$ cat config.mk
export PLATFORM = ihp-sg13g2
export DESIGN_NAME = ul_mul_sync_flat
export DESIGN_NICKNAME = d
export VERILOG_FILES = /design/src/rtl/ul_mul_sync_pkg.sv /design/src/rtl/ul_mul_sync_if.sv /design/src/rtl/ul_mul_sync.sv /design/src/flat_wrapper.sv
export SDC_FILE = /design/constraint.sdc
export NUM_CORES = 1
export LEC_CHECK = 0
export BUFFER_PORTS_ARGS = -buffer_cell sg13g2_buf_2
export CAP_MARGIN = 20
export CORE_AREA = 24 24 145 148
export DETAILED_ROUTE_END_ITERATION = 12
export DIE_AREA = 0 0 169 172
export GPL_TIMING_DRIVEN = 1
export PLACE_DENSITY = 0.86
export REMOVE_ABC_BUFFERS = 1
export SLEW_MARGIN = 10
export SYNTH_ARGS = -nofsm -noshare
export SYNTH_HDL_FRONTEND = slang
export SYNTH_SLANG_ARGS = --single-unit
$ cat constraint.sdc
create_clock -name clk -period 1.81 [get_ports clk]
set_input_delay 0.181 -clock clk [delete_from_list [all_inputs] [get_ports clk]]
set_output_delay 0.181 -clock clk [all_outputs]
set_load 0.01 [all_outputs]
$ cat src/rtl/ul_mul_sync_pkg.sv
// Shared uplink sequential-arithmetic definitions: default widths that pair the
// divider with its reconstruction multiplier, the handshake state type and a
// helper for sizing iteration counters.
package ul_mul_sync_pkg;

  // Quotient-side and divisor/remainder-side widths used by the uplink divider
  // and by this multiplier, so both blocks agree by construction.
  localparam int unsigned UL_QUO_W = 10;
  localparam int unsigned UL_DIV_W = 8;

  typedef enum logic {
    ST_IDLE,
    ST_BUSY
  } ul_seq_state_e;

  // Bits needed for a counter that must hold values 0..n.
  function automatic int unsigned ul_cnt_width(input int unsigned n);
    return $clog2(n + 1);
  endfunction

endpackage

$ cat src/rtl/ul_mul_sync_if.sv
// start/busy/done handshake plus operand/result bus of the uplink multiplier.
interface ul_mul_sync_if
  import ul_mul_sync_pkg::*;
#(
  parameter int unsigned A_WIDTH = UL_QUO_W,
  parameter int unsigned B_WIDTH = UL_DIV_W
);
  localparam int unsigned P_WIDTH = A_WIDTH + B_WIDTH;

  logic               start;
  logic               busy;
  logic               done;
  logic [A_WIDTH-1:0] multiplicand;
  logic [B_WIDTH-1:0] multiplier;
  logic [B_WIDTH-1:0] addend;
  logic [P_WIDTH-1:0] product;

  modport master (
    output start, multiplicand, multiplier, addend,
    input  busy, done, product
  );

  modport slave (
    input  start, multiplicand, multiplier, addend,
    output busy, done, product
  );

endinterface

$ cat src/rtl/ul_mul_sync.sv
// Sequential shift-add multiply-accumulate: product = multiplicand*multiplier+addend,
// one multiplier bit per clock, fixed B_WIDTH-cycle latency.
module ul_mul_sync
  import ul_mul_sync_pkg::*;
#(
  parameter int unsigned A_WIDTH = UL_QUO_W,
  parameter int unsigned B_WIDTH = UL_DIV_W
)(
  input  logic clk,
  input  logic rst_n,
  ul_mul_sync_if.slave bus
);

  localparam int unsigned P_WIDTH = A_WIDTH + B_WIDTH;
  localparam int unsigned CNT_W   = ul_cnt_width(B_WIDTH);
  localparam logic [CNT_W-1:0] CNT_LAST = CNT_W'(B_WIDTH - 1);

  ul_seq_state_e      state;
  logic [CNT_W-1:0]   cnt;
  logic [P_WIDTH-1:0] acc;
  logic [P_WIDTH-1:0] mcand;
  logic [B_WIDTH-1:0] mplr;
  logic [P_WIDTH-1:0] product_q;
  logic               done_q;
  logic [P_WIDTH-1:0] acc_step;

  // Accumulator after this cycle's conditional add; also the final result.
  always_comb begin
    acc_step = acc;
    if (mplr[0]) begin
      acc_step = acc + mcand;
    end
  end

  // Handshake FSM and shift-add datapath; product only moves on completion.
  always_ff @(posedge clk or negedge rst_n) begin
    if (!rst_n) begin
      state     <= ST_IDLE;
      cnt       <= '0;
      acc       <= '0;
      mcand     <= '0;
      mplr      <= '0;
      product_q <= '0;
      done_q    <= 1'b0;
    end else begin
      done_q <= 1'b0;
      case (state)
        ST_IDLE: begin
          if (bus.start) begin
            state <= ST_BUSY;
            cnt   <= '0;
            acc   <= P_WIDTH'(bus.addend);
            mcand <= P_WIDTH'(bus.multiplicand);
            mplr  <= bus.multiplier;
          end
        end
        ST_BUSY: begin
          acc   <= acc_step;
          mcand <= mcand << 1;
          mplr  <= mplr >> 1;
          cnt   <= cnt + CNT_W'(1);
          if (cnt == CNT_LAST) begin
            state     <= ST_IDLE;
            done_q    <= 1'b1;
            product_q <= acc_step;
          end
        end
        default: state <= ST_IDLE;
      endcase
    end
  end

  assign bus.busy    = (state == ST_BUSY);
  assign bus.done    = done_q;
  assign bus.product = product_q;

endmodule

$ cat src/flat_wrapper.sv
// flat-port wrapper written by rule: the top's interface ports become plain ports
module ul_mul_sync_flat import ul_mul_sync_pkg::*;
#(
  parameter int unsigned A_WIDTH = UL_QUO_W,
  parameter int unsigned B_WIDTH = UL_DIV_W
)
  (clk, rst_n, bus_start, bus_multiplicand, bus_multiplier, bus_addend, bus_busy, bus_done, bus_product);
  ul_mul_sync_if #(.A_WIDTH(A_WIDTH), .B_WIDTH(B_WIDTH)) bus_i ();
  input  logic clk;
  input  logic rst_n;
  input wire logic [$bits(bus_i.start)-1:0] bus_start;
  input wire logic [$bits(bus_i.multiplicand)-1:0] bus_multiplicand;
  input wire logic [$bits(bus_i.multiplier)-1:0] bus_multiplier;
  input wire logic [$bits(bus_i.addend)-1:0] bus_addend;
  output wire logic [$bits(bus_i.busy)-1:0] bus_busy;
  output wire logic [$bits(bus_i.done)-1:0] bus_done;
  output wire logic [$bits(bus_i.product)-1:0] bus_product;
  assign bus_i.start = bus_start;
  assign bus_i.multiplicand = bus_multiplicand;
  assign bus_i.multiplier = bus_multiplier;
  assign bus_i.addend = bus_addend;
  assign bus_busy = bus_i.busy;
  assign bus_done = bus_i.done;
  assign bus_product = bus_i.product;
  ul_mul_sync #(.A_WIDTH(A_WIDTH), .B_WIDTH(B_WIDTH)) u_core (.clk(clk), .rst_n(rst_n), .bus(bus_i));
endmodule
==> metrics.csv, run 1 <==
stage,metric,value,unit
synth,Cells after Synth,517,
synth,mean post-synth cell area,15.0,sq um
timing,min Tclk post-route,2.08,ns
power_and_ir_drop,P_int,4.76,mW
final_layout,area grow syn2layout,20.3,%
power_and_ir_drop,sequential power share,0.464,
synth,mux contribution to synthesized area,0.0236,
drt,Vias/cell,6.38,
min_path,HP Class,in -> reg,
power_and_ir_drop,sw frac,0.312,
timing,max-slew violation count,0,
placement,DP Wirelength,11.5,mm
timing,Max-Slew Margin vs Limit,0.879,
floorplanning,initial core utilization,0.531,
final_layout,"commonest cells after routing, fill and taps aside","buf_1, buf_2, dfrbpq_1",
run_status,outcome,finished with violations,
floorplanning,Chip Height,172,microns
worst_setup_path,r2r startpoint,u_core.mcand[8],
floorplanning,Die Wd,169,microns
worst_setup_path,worst setup path class,reg -> reg,
timing,Slew @ Worst Pin,0.304,ns
placement,gpl congestion,0.518,
synth,YS warnings,1,
drt,routed vias,4296,
run_status,failing checks,"max-fanout violations, negative setup slack",
worst_setup_path,"Arr. time, crit path",2.29,ns
power_and_ir_drop,Power Dens Cells,741,nW/um^2
placement,Port Buf Inserts,48,
final_layout,total inserted antenna cells,0,
drt,ANT nets after route,0,
synth,Mapped Area,7760,sq um
worst_setup_path,Critical Path Fanout Max,4,
synth,"Seq/Total Area, Yosys",0.429,
floorplanning,io pins,49,
global_route,GRT overflow,0,
global_route,GR Util All Layers,0.0764,
timing,Final Cycle Share,1.15,
timing,final worst slack,-0.275,ns
synth,largest family of logic cells by synthesized area,simple AND/OR/NAND/NOR gates,
timing,final hold vios,0,
power_and_ir_drop,P_leak,392,nW
synth,top_reg_cell synth,dfrbpq_1,
timing,Fmax,0.480,GHz
synth,Yosys reg bits,68,
final_layout,"most common cell after layout, fill and taps aside",buf_1,
global_route,antenna violations before repair,0,
timing,setup TNS,-1.61,ns
floorplanning,die area,29100,sq um
drt,1st-pass router iterations,5,
floorplanning,tap cells,0,
worst_setup_path,Critical Path Source Type,flop,
timing,# setup viols final,11,
clock_tree,CTS Buffer Depth,2,
drt,1st-iter DRT viols,335,
placement,Placed Cells,620,
clock_tree,Sinks on Clock Net,68,
final_layout,share of cells above drive strength 1,0.199,
drt,final WL,16.2,mm
power_and_ir_drop,net load switching power,2.16,mW
final_layout,final cell count without fillers,673,
worst_setup_path,crit path from,u_core.mcand[8],
drt,WL per Instance,24.0,microns
clock_tree,TritonCTS Buffers,17,
clock_tree,clk root buf,buf_4,
power_and_ir_drop,Peak VDD IR,9930,uV
timing,Layout Skew,0.00409,ns
clock_tree,CTS tree,built,
clock_tree,Clock Latency Late Sink,0.34,ns
global_route,vias in the first global route,4081,
worst_setup_path,Crit. End Element,flop,
power_and_ir_drop,clock power share,0.163,
power_and_ir_drop,Combinational Power Share,0.373,
run,max-cap violations,0,
synth,Compound-Gate Fraction of Synth Area,0.177,
clock_tree,Max H-tree Level,4,
floorplanning,total core area,14600,sq um
timing,RSZ-0062 raised after global routing,yes,
synth,Cell variety after synth,39,
timing,pins over their fanout limit,1,
synth,XOR/XNOR share of the synthesized area,0.0561,
synth,Simple-Gate Fraction of Synth Area,0.231,
drt,# DRC,0,
clock_tree,clock transition at the registers of the reported paths,0.03,ns
global_route,largest net degree at the start of global routing,17,
floorplanning,Core Rows,32,
worst_setup_path,CP required,2.02,ns
min_path,min-delay src,bus_addend[7],
final_layout,number of nets in the layout,692,
global_route,first-pass GRT wire length,25.6,mm
[power by group through the flow]
stage / sequential, mW / combinational (mW) / clock [mW]
after global placement: 3.17 / 2.17 / 0
after detailed placement: 3.20 / 2.26 / 0
after floorplan: 3.31 / 1.25 / 0
after global routing: 3.26 / 2.85 / 1.21
final: 3.21 / 2.58 / 1.13
after CTS: 3.19 / 2.44 / 1.14
[metal layers]
metal | track usage | up-vias | wire length (microns)
Metal1 | - | 2131 | -
Metal2 | 0.204 | 1958 | 8460
Metal3 | 0.113 | 205 | 6590
Metal4 | 0.000317 | 2 | 1110
Metal5 | 0 | - | 23
[critical path: stages, from the launching register on]
cell      delay [ns]
dfrbpq_2        0.20
a21o_1          0.13
a21o_1          0.13
o21ai_1         0.11
buf_2           0.11
buf_1           0.08
nand2_2         0.06
nor4_2          0.16
a221oi_1        0.07
buf_2           0.12
o21ai_1         0.10
nand4_1         0.19
buf_1           0.12
a21o_1          0.12
nand4_1         0.07
mux2_1          0.20
[synth_stat cells, types with 3 or more instances]
master | number | area, sq um
inv_1 | 20 | 109
inv_2 | 3 | 21.8
buf_2 | 4 | 36.3
buf_8 | 6 | 142
and2_1 | 17 | 154
a22oi_1 | 6 | 65.1
a21o_1 | 20 | 254
mux2_1 | 9 | 163
buf_4 | 11 | 160
o21ai_1 | 56 | 508
nand2b_1 | 4 | 36.3
nand2_1 | 51 | 370
a21oi_1 | 54 | 490
dfrbpq_1 | 68 | 3330
buf_1 | 21 | 152
xor2_1 | 8 | 116
nor3_1 | 8 | 72.6
and3_1 | 6 | 76.2
xnor2_1 | 22 | 319
nand4_1 | 12 | 131
or3_1 | 6 | 76.2
nor2_1 | 47 | 341
or2_1 | 6 | 54.4
nor4_1 | 9 | 98.0
nand3_1 | 22 | 200
a221oi_1 | 3 | 43.5
[area by class of cell]
| type | instances | area [sq um] |
|---|---|---|
| flip-flops and latches | 68 | 3350 |
| repair buffers | 169 | 1400 |
| multi-input cells | 382 | 3970 |
| fillers | 734 | 5300 |
| clock buffers | 17 | 392 |
| inverters | 25 | 152 |
| clock inverters | 12 | 65.3 |
[timing repair]
action                                  in CTS  in global routing
gates resized for setup                     26                 23
setup buffers                               16                 13
gates cloned                                 0                  0
endpoints found under the setup margin      11                 18
pin swaps                                   41                 27
hold endpoints to repair                     0                  3
hold buffers                                 0                  3
[kinds of logic after synthesis]
family | Yosys count
flip-flops | 68
AO/OA/AOI/OAI | 140
XOR/XNOR | 30
multiplexers | 10
AND/OR/NAND/NOR | 202
buffers and inverters | 67
[registers in the layout, summed over array words and instances, names as in the netlist]
name                flops
u_core.cnt              4
u_core.mplr             8
u_core.bus.done         1
u_core.bus.product     18
u_core.mcand           18
u_core.acc             18
u_core.bus.busy         1
[path summary, 6_finish.rpt]
path | end | slack (ns) | cells past startpoint
max in group asynchronous | u_core.mcand[13] | 1.20 | 3
min reg2reg | u_core.mplr[6] | 0.29 | 2
max reg2reg | u_core.acc[16] | -0.27 | 15
min | u_core.acc[7] | 0.04 | 3
max | u_core.acc[16] | -0.27 | 15
min in group asynchronous | u_core.mplr[3] | 0.23 | 2
[stage by stage]
stage / power [mW] / cell area (sq um) / setup WS, ns / utilization / hold slack, ns
global route: 7.33 / 9340 / -0.407 / 0.638 / 0.00696
finish: 6.92 / 9340 / -0.275 / 0.638 / 0.0414
CTS: 6.78 / 9140 / -0.101 / 0.625 / 0.00290
global placement: 5.34 / 8420 / -0.0976 / 0.576 / 0.272
floorplan: 4.57 / 7270 / -0.384 / - / 0.263
detailed placement: 5.46 / 8420 / -0.220 / 0.576 / 0.278
(Power assumes the default switching activity.)
==> run 2: changes to the inputs <==
Settings changed: CORE_AREA 24 24 145 148 to 24 24 165 168, DIE_AREA 0 0 169 172 to 0 0 189 192, PLACE_DENSITY 0.86 to 0.68.
==> metrics.csv, run 2 (same netlist as run 1, synthesis figures left out) <==
stage,metric,value,unit,change
min_path,HP Class,in -> reg,,unchanged
final_layout,number of nets in the layout,686,,was 692
drt,1st-pass router iterations,4,,was 5
worst_setup_path,worst path cell trace,a21o_1 > a221oi_1 > nor2_2 > a21o_2 > nor4_2 > a221oi_1 > buf_2 > o21ai_1 > nand4_1 > buf_2 > nand3_1 > nand4_1 > mux2_1,,was a21o_1 > a21o_1 > o21ai_1 > buf_2 > buf_1 > nand2_2 > nor4_2 > a221oi_1 > buf_2 > o21ai_1 > nand4_1 > buf_1 > a21o_1 > nand4_1 > mux2_1
clock_tree,Max H-tree Level,4,,unchanged
worst_setup_path,worst setup path endpoint,u_core.acc[16],,unchanged
final_layout,flip-flop and latch area,3350,sq um,about the same
timing,RSZ-0062 raised after global routing,yes,,unchanged
final_layout,total inserted antenna cells,0,,unchanged
final_layout,final cell count without fillers,667,,was 673
power_and_ir_drop,Tot Pwr,7.58,mW,was 6.92 mW
floorplanning,initial core utilization,0.395,,was 0.531
global_route,first-pass GRT wire length,26.2,mm,was 25.6 mm
timing,Slew @ Worst Pin,0.382,ns,was 0.304 ns
placement,DP Wirelength,12.0,mm,was 11.5 mm
floorplanning,tap cells,0,,unchanged
min_path,min-delay src,bus_multiplicand[0],,was bus_addend[7]
worst_setup_path,Crit. End Element,flop,,unchanged
global_route,antenna violations before repair,0,,unchanged
placement,Port Buf Inserts,48,,unchanged
floorplanning,Core Rows,37,,was 32
clock_tree,CTS tree,built,,unchanged
worst_setup_path,worst setup path class,reg -> reg,,unchanged
final_layout,post-route cell area,9570,sq um,was 9340 sq um
floorplanning,Chip Height,192,microns,was 172 microns
placement,Placed Area,8450,sq um,was 8420 sq um
timing,final worst slack,-0.145,ns,was -0.275 ns
timing,final hold vios,0,,unchanged
placement,gpl congestion,0.500,,was 0.518
worst_setup_path,reg2reg path depth,13,,was 15
clock_tree,Clock Latency Late Sink,0.30,ns,was 0.34 ns
clock_tree,CTS Buffer Depth,2,,unchanged
placement,Placed Cells,624,,was 620
global_route,GRT overflow,0,,unchanged
worst_setup_path,Critical Path Source Type,flop,,unchanged
worst_setup_path,RR Endpoint,u_core.acc[16],,unchanged
worst_setup_path,CP required,1.98,ns,was 2.02 ns
drt,# DRC,0,,unchanged
drt,final WL,16.0,mm,was 16.2 mm
timing,Final Cycle Share,1.08,,was 1.15
worst_setup_path,Worst path max stage delay,0.23,ns,was 0.20 ns
global_route,vias in the first global route,4158,,was 4081
final_layout,share of cells above drive strength 1,0.180,,was 0.199
run_status,outcome,finished with violations,,unchanged
timing,max-slew violation count,0,,unchanged
worst_setup_path,flop2flop setup slack,-0.14,ns,was -0.27 ns
timing,# setup viols final,12,,was 11
worst_setup_path,"Arr. time, crit path",2.13,ns,was 2.29 ns
final_layout,"most common cell after layout, fill and taps aside",buf_1,,unchanged
clock_tree,clock transition at the registers of the reported paths,0.03,ns,about the same
drt,1st-iter DRT viols,206,,was 335
final_layout,"commonest cells after routing, fill and taps aside","buf_1, dfrbpq_1, buf_2",,"was buf_1, buf_2, dfrbpq_1"
clock_tree,clk root buf,buf_8,,was buf_4
final_layout,area of the multi-input gates,3930,sq um,was 3970 sq um
worst_setup_path,slowest library cell on the worst path,a221oi_1,,was dfrbpq_2
floorplanning,io pins,49,,unchanged
timing,min Tclk post-route,1.95,ns,was 2.08 ns
floorplanning,total core area,19700,sq um,was 14600 sq um
floorplanning,die area,36300,sq um,was 29100 sq um
final_layout,fillcell total,1187,,was 734
drt,Vias/cell,6.11,,was 6.38
clock_tree,Hold Buf Count CTS,0,,unchanged
floorplanning,Die Wd,189,microns,was 169 microns
worst_setup_path,crit path from,u_core.acc[0],,was u_core.mcand[8]
timing,pins over their fanout limit,1,,unchanged
timing,Max-Slew Margin vs Limit,0.848,,was 0.879
drt,WL per Instance,24.0,microns,about the same
global_route,largest net degree at the start of global routing,17,,unchanged
worst_setup_path,Critical Path Fanout Max,5,,was 4
clock_tree,Sinks on Clock Net,68,,unchanged
drt,routed vias,4077,,was 4296
run_status,failing checks,"max-fanout violations, negative setup slack",,unchanged
worst_setup_path,r2r startpoint,u_core.acc[0],,was u_core.mcand[8]
run,max-cap violations,0,,unchanged
power_and_ir_drop,Peak VDD IR,8560,uV,was 9930 uV
power_and_ir_drop,P_leak,685,nW,was 392 nW
final_layout,area grow syn2layout,23.3,%,was 20.3%
timing,Layout Skew,0.0182,ns,was 0.00409 ns
power_and_ir_drop,Power Dens Cells,792,nW/um^2,was 741 nW/um^2
timing,Fmax,0.512,GHz,was 0.480 GHz
drt,ANT nets after route,0,,unchanged
global_route,GR Util All Layers,0.0621,,was 0.0764
clock_tree,TritonCTS Buffers,17,,unchanged
run 2: cell count changes in the layout (fill, tap and decap cells not counted), sizes merged:
cell         before  now
dlygate4sd3       3    0
buf             183  180
run 2: repair_timing:
action                     4_1_cts  5_1_grt
setup endpoints to repair       11       18
gates resized for setup         24       12
cloned                           0        0
setup buffers                    8       10
pin swaps                       32       21
run 2: how the worst min path moves through the flow:
stage / end / slack [ns] / cells past startpoint
after global placement: u_core.mplr[2] / 0.28 / 2
final: u_core.mcand[0] / 0.05 / 3
after detailed placement: u_core.mplr[3] / 0.28 / 2
after global routing: u_core.mcand[0] / 0.03 / 3
after CTS: u_core.mcand[0] / 0.05 / 3
after floorplan: u_core.mplr[6] / 0.26 / 2
run 2: cell type report:
class | instances | share of cell area
Clock buffer | 17 | 0.0783
Clock inverter | 12 | 0.00683
Inverter | 25 | 0.0159
Multi-Input combinational cell | 382 | 0.411
Sequential cell | 68 | 0.350
Timing Repair Buffer | 163 | 0.139
run 2: power by group:
part           internal [mW]  switching, mW
clock network           1.34          0.571
registers               2.91          0.315
logic                   1.11           1.33
run 2: stage by stage:
step	TNS, ns	hold slack (ns)	util	worst slack, ns
after floorplan	-4.23	0.263	-	-0.384
after CTS	-0.324	0.0450	0.480	-0.0665
final	-0.904	0.0546	0.486	-0.145
after global placement	-0.427	0.278	0.430	-0.0955
after global routing	-3.03	0.0277	0.486	-0.301
after detailed placement	-0.998	0.285	0.430	-0.178
run 2: worst max-delay path: cells and delay by family (launching register included):
kind	cells	cell delay, ns
AO/OA/AOI/OAI	5	0.71
AND/OR/NAND/NOR	5	0.55
flip-flops	1	0.18
multiplexers	1	0.16
buffers and inverters	2	0.23
run 2: per-layer routing:
layer / global-route usage / part of all wire / vias to the layer above / wire length [microns]
Metal1: - / - / 2114 / -
Metal2: 0.157 / 0.54 / 1869 / 8590
Metal5: 0 / 0 / - / 0
Metal4: 0.00248 / 0.033 / 0 / 527
Metal3: 0.0967 / 0.43 / 94 / 6920
==> run 3: changes to the inputs <==
==> constraint.sdc (replaced) <==
create_clock -name clk -period 1.81 [get_ports clk]
set_input_delay 0.2715 -clock clk [delete_from_list [all_inputs] [get_ports clk]]
set_output_delay 0.2715 -clock clk [all_outputs]
set_load 0.01 [all_outputs]
==> metrics.csv, run 3 (same netlist as run 1, synthesis figures left out) <==
stage,metric,value,unit,change
timing,max-slew violation count,0,,unchanged
power_and_ir_drop,Tot Pwr,7.60,mW,was 7.58 mW
global_route,Metal3 Resource Use GR,0.0897,,was 0.0967
timing,Final Cycle Share,1.11,,was 1.08
timing,pins over their fanout limit,1,,unchanged
worst_setup_path,"Arr. time, crit path",2.19,ns,was 2.13 ns
run_status,failing checks,"max-fanout violations, negative setup slack",,unchanged
final_layout,number of nets in the layout,694,,was 686
placement,Port Buf Inserts,48,,unchanged
power_and_ir_drop,P_int,5.36,mW,about the same
power_and_ir_drop,sequential power share,0.422,,was 0.425
power_and_ir_drop,Peak VDD IR,13100,uV,was 8560 uV
floorplanning,total core area,19700,sq um,unchanged
placement,Placed Cells,622,,was 624
floorplanning,initial core utilization,0.395,,unchanged
worst_setup_path,worst setup path class,reg -> reg,,unchanged
power_and_ir_drop,P_leak,685,nW,about the same
drt,final WL,16.5,mm,was 16.0 mm
clock_tree,CTS tree,built,,unchanged
worst_setup_path,Crit. End Element,flop,,unchanged
run_status,outcome,finished with violations,,unchanged
global_route,antenna violations before repair,0,,unchanged
power_and_ir_drop,Power Dens Cells,796,nW/um^2,was 792 nW/um^2
drt,routed vias,4169,,was 4077
floorplanning,tap cells,0,,unchanged
timing,RSZ-0062 raised after global routing,yes,,unchanged
final_layout,share of cells above drive strength 1,0.169,,was 0.180
global_route,GRT overflow,0,,unchanged
floorplanning,die area,36300,sq um,unchanged
drt,Vias/cell,6.18,,was 6.11
clock_tree,Clock Latency Late Sink,0.30,ns,about the same
timing,# setup viols final,13,,was 12
global_route,vias in the first global route,4047,,was 4158
final_layout,total inserted antenna cells,0,,unchanged
worst_setup_path,Critical Path Source Type,flop,,unchanged
clock_tree,CTS Buffer Depth,2,,unchanged
worst_setup_path,crit path from,u_core.mcand[0],,was u_core.acc[0]
clock_tree,clock transition at the registers of the reported paths,0.03,ns,about the same
timing,min Tclk post-route,2.02,ns,was 1.95 ns
global_route,largest net degree at the start of global routing,17,,unchanged
run,max-cap violations,0,,unchanged
final_layout,final cell count without fillers,675,,was 667
placement,gpl congestion,0.500,,about the same
timing,setup TNS,-1.40,ns,was -0.904 ns
min_path,min-delay src,bus_multiplicand[0],,unchanged
floorplanning,Chip Height,192,microns,unchanged
timing,Fmax,0.496,GHz,was 0.512 GHz
clock_tree,Max H-tree Level,4,,unchanged
worst_setup_path,Critical Path Fanout Max,5,,unchanged
floorplanning,Die Wd,189,microns,unchanged
clock_tree,Hold Buf Count CTS,0,,unchanged
drt,WL per Instance,24.5,microns,was 24.0 microns
timing,Slew @ Worst Pin,0.262,ns,was 0.382 ns
min_path,HP Class,in -> reg,,unchanged
global_route,grt peak-use layer,Metal2,,unchanged
final_layout,area grow syn2layout,23.1,%,was 23.3%
power_and_ir_drop,clock power share,0.250,,was 0.252
placement,DP Wirelength,12.2,mm,was 12.0 mm
timing,Hold Slack,0.160,ns,was 0.0546 ns
global_route,Metal2 usage,0.168,,was 0.157
drt,ANT nets after route,0,,unchanged
power_and_ir_drop,Combinational Power Share,0.328,,was 0.323
global_route,GR Util All Layers,0.0625,,was 0.0621
timing,Max-Slew Margin vs Limit,0.896,,was 0.848
clock_tree,TritonCTS Buffers,17,,unchanged
clock_tree,clk root buf,buf_8,,unchanged
worst_setup_path,CP required,1.98,ns,about the same
global_route,first-pass GRT wire length,26.3,mm,was 26.2 mm
power_and_ir_drop,net load switching power,2.25,mW,was 2.22 mW
drt,1st-pass router iterations,5,,was 4
power_and_ir_drop,sw frac,0.296,,was 0.293
timing,final worst slack,-0.207,ns,was -0.145 ns
final_layout,"commonest cells after routing, fill and taps aside","buf_1, dfrbpq_1, buf_2",,unchanged
timing,final hold vios,0,,unchanged
timing,Layout Skew,0.0129,ns,was 0.0182 ns
floorplanning,Core Rows,37,,unchanged
worst_setup_path,r2r startpoint,u_core.mcand[0],,was u_core.acc[0]
final_layout,"most common cell after layout, fill and taps aside",buf_1,,unchanged
floorplanning,io pins,49,,unchanged
global_route,Metal4 usage,0.00211,,was 0.00248
clock_tree,Sinks on Clock Net,68,,unchanged
final_layout,Util after Layout,0.486,,about the same
drt,# DRC,0,,unchanged
drt,1st-iter DRT viols,232,,was 206
[run 3: cell types whose count changed in the layout (fill, tap and decap cells not counted), sizes merged]
| cell | delta |
|---|---|
| buf | +8 |
[run 3: repair_timing]
item,CTS,global route
pin swaps,16,26
setup buffers,20,10
gates cloned,0,0
gates resized for setup,15,15
setup endpoints to repair,15,24
[run 3: area by class of cell]
type | instances | area [sq um]
Clock inverter | 12 | 65.3
Fill cell | 1183 | 10100
Inverter | 25 | 152
Clock buffer | 17 | 749
Multi-Input combinational cell | 382 | 3880
Timing Repair Buffer | 171 | 1370
Sequential cell | 68 | 3340
[run 3: worst paths after layout]
kind                                   end  cells after the start  slack (ns)
setup / recovery            u_core.acc[16]                     14       -0.21
hold / removal             u_core.mcand[0]                      3        0.16
setup reg to reg            u_core.acc[16]                     14       -0.21
hold reg to reg             u_core.mplr[6]                      2        0.28
max in group asynchronous  u_core.bus.done                      3        1.01
min in group asynchronous  u_core.mcand[6]                      1        0.22
[run 3: critical path: stages, from the launching register on]
cell      delay (ns)
dfrbpq_2        0.19
a21o_1          0.14
a221oi_1        0.22
nor2_2          0.09
and4_2          0.14
nor4_2          0.17
a221oi_1        0.07
buf_2           0.11
buf_1           0.08
o21ai_1         0.09
nand4_1         0.11
buf_2           0.12
nand3_1         0.05
nand4_1         0.14
mux2_1          0.18
[run 3: power groups by stage]
| stage | clock network [mW] | registers, mW | logic (mW) |
|---|---|---|---|
| after floorplan | 0 | 3.31 | 1.25 |
| after global placement | 0 | 3.19 | 2.20 |
| after detailed placement | 0 | 3.21 | 2.28 |
| after CTS | 1.92 | 3.20 | 2.41 |
| after global routing | 1.99 | 3.27 | 2.79 |
| final | 1.90 | 3.21 | 2.49 |
[run 3: per-layer routing]
layer | wire [microns] | vias to the layer above
Metal2 | 8880 | 1871
Metal1 | - | 2136
Metal4 | 919 | 0
Metal5 | 0 | -
Metal3 | 6730 | 162
[run 3: metrics by stage]
step,cell area (sq um),setup WS (ns)
2_1_floorplan,7270,-0.384
3_3_place_gp,8430,-0.131
3_5_place_dp,8430,-0.304
4_1_cts,9460,-0.154
5_1_grt,9560,-0.313
6_report,9560,-0.207
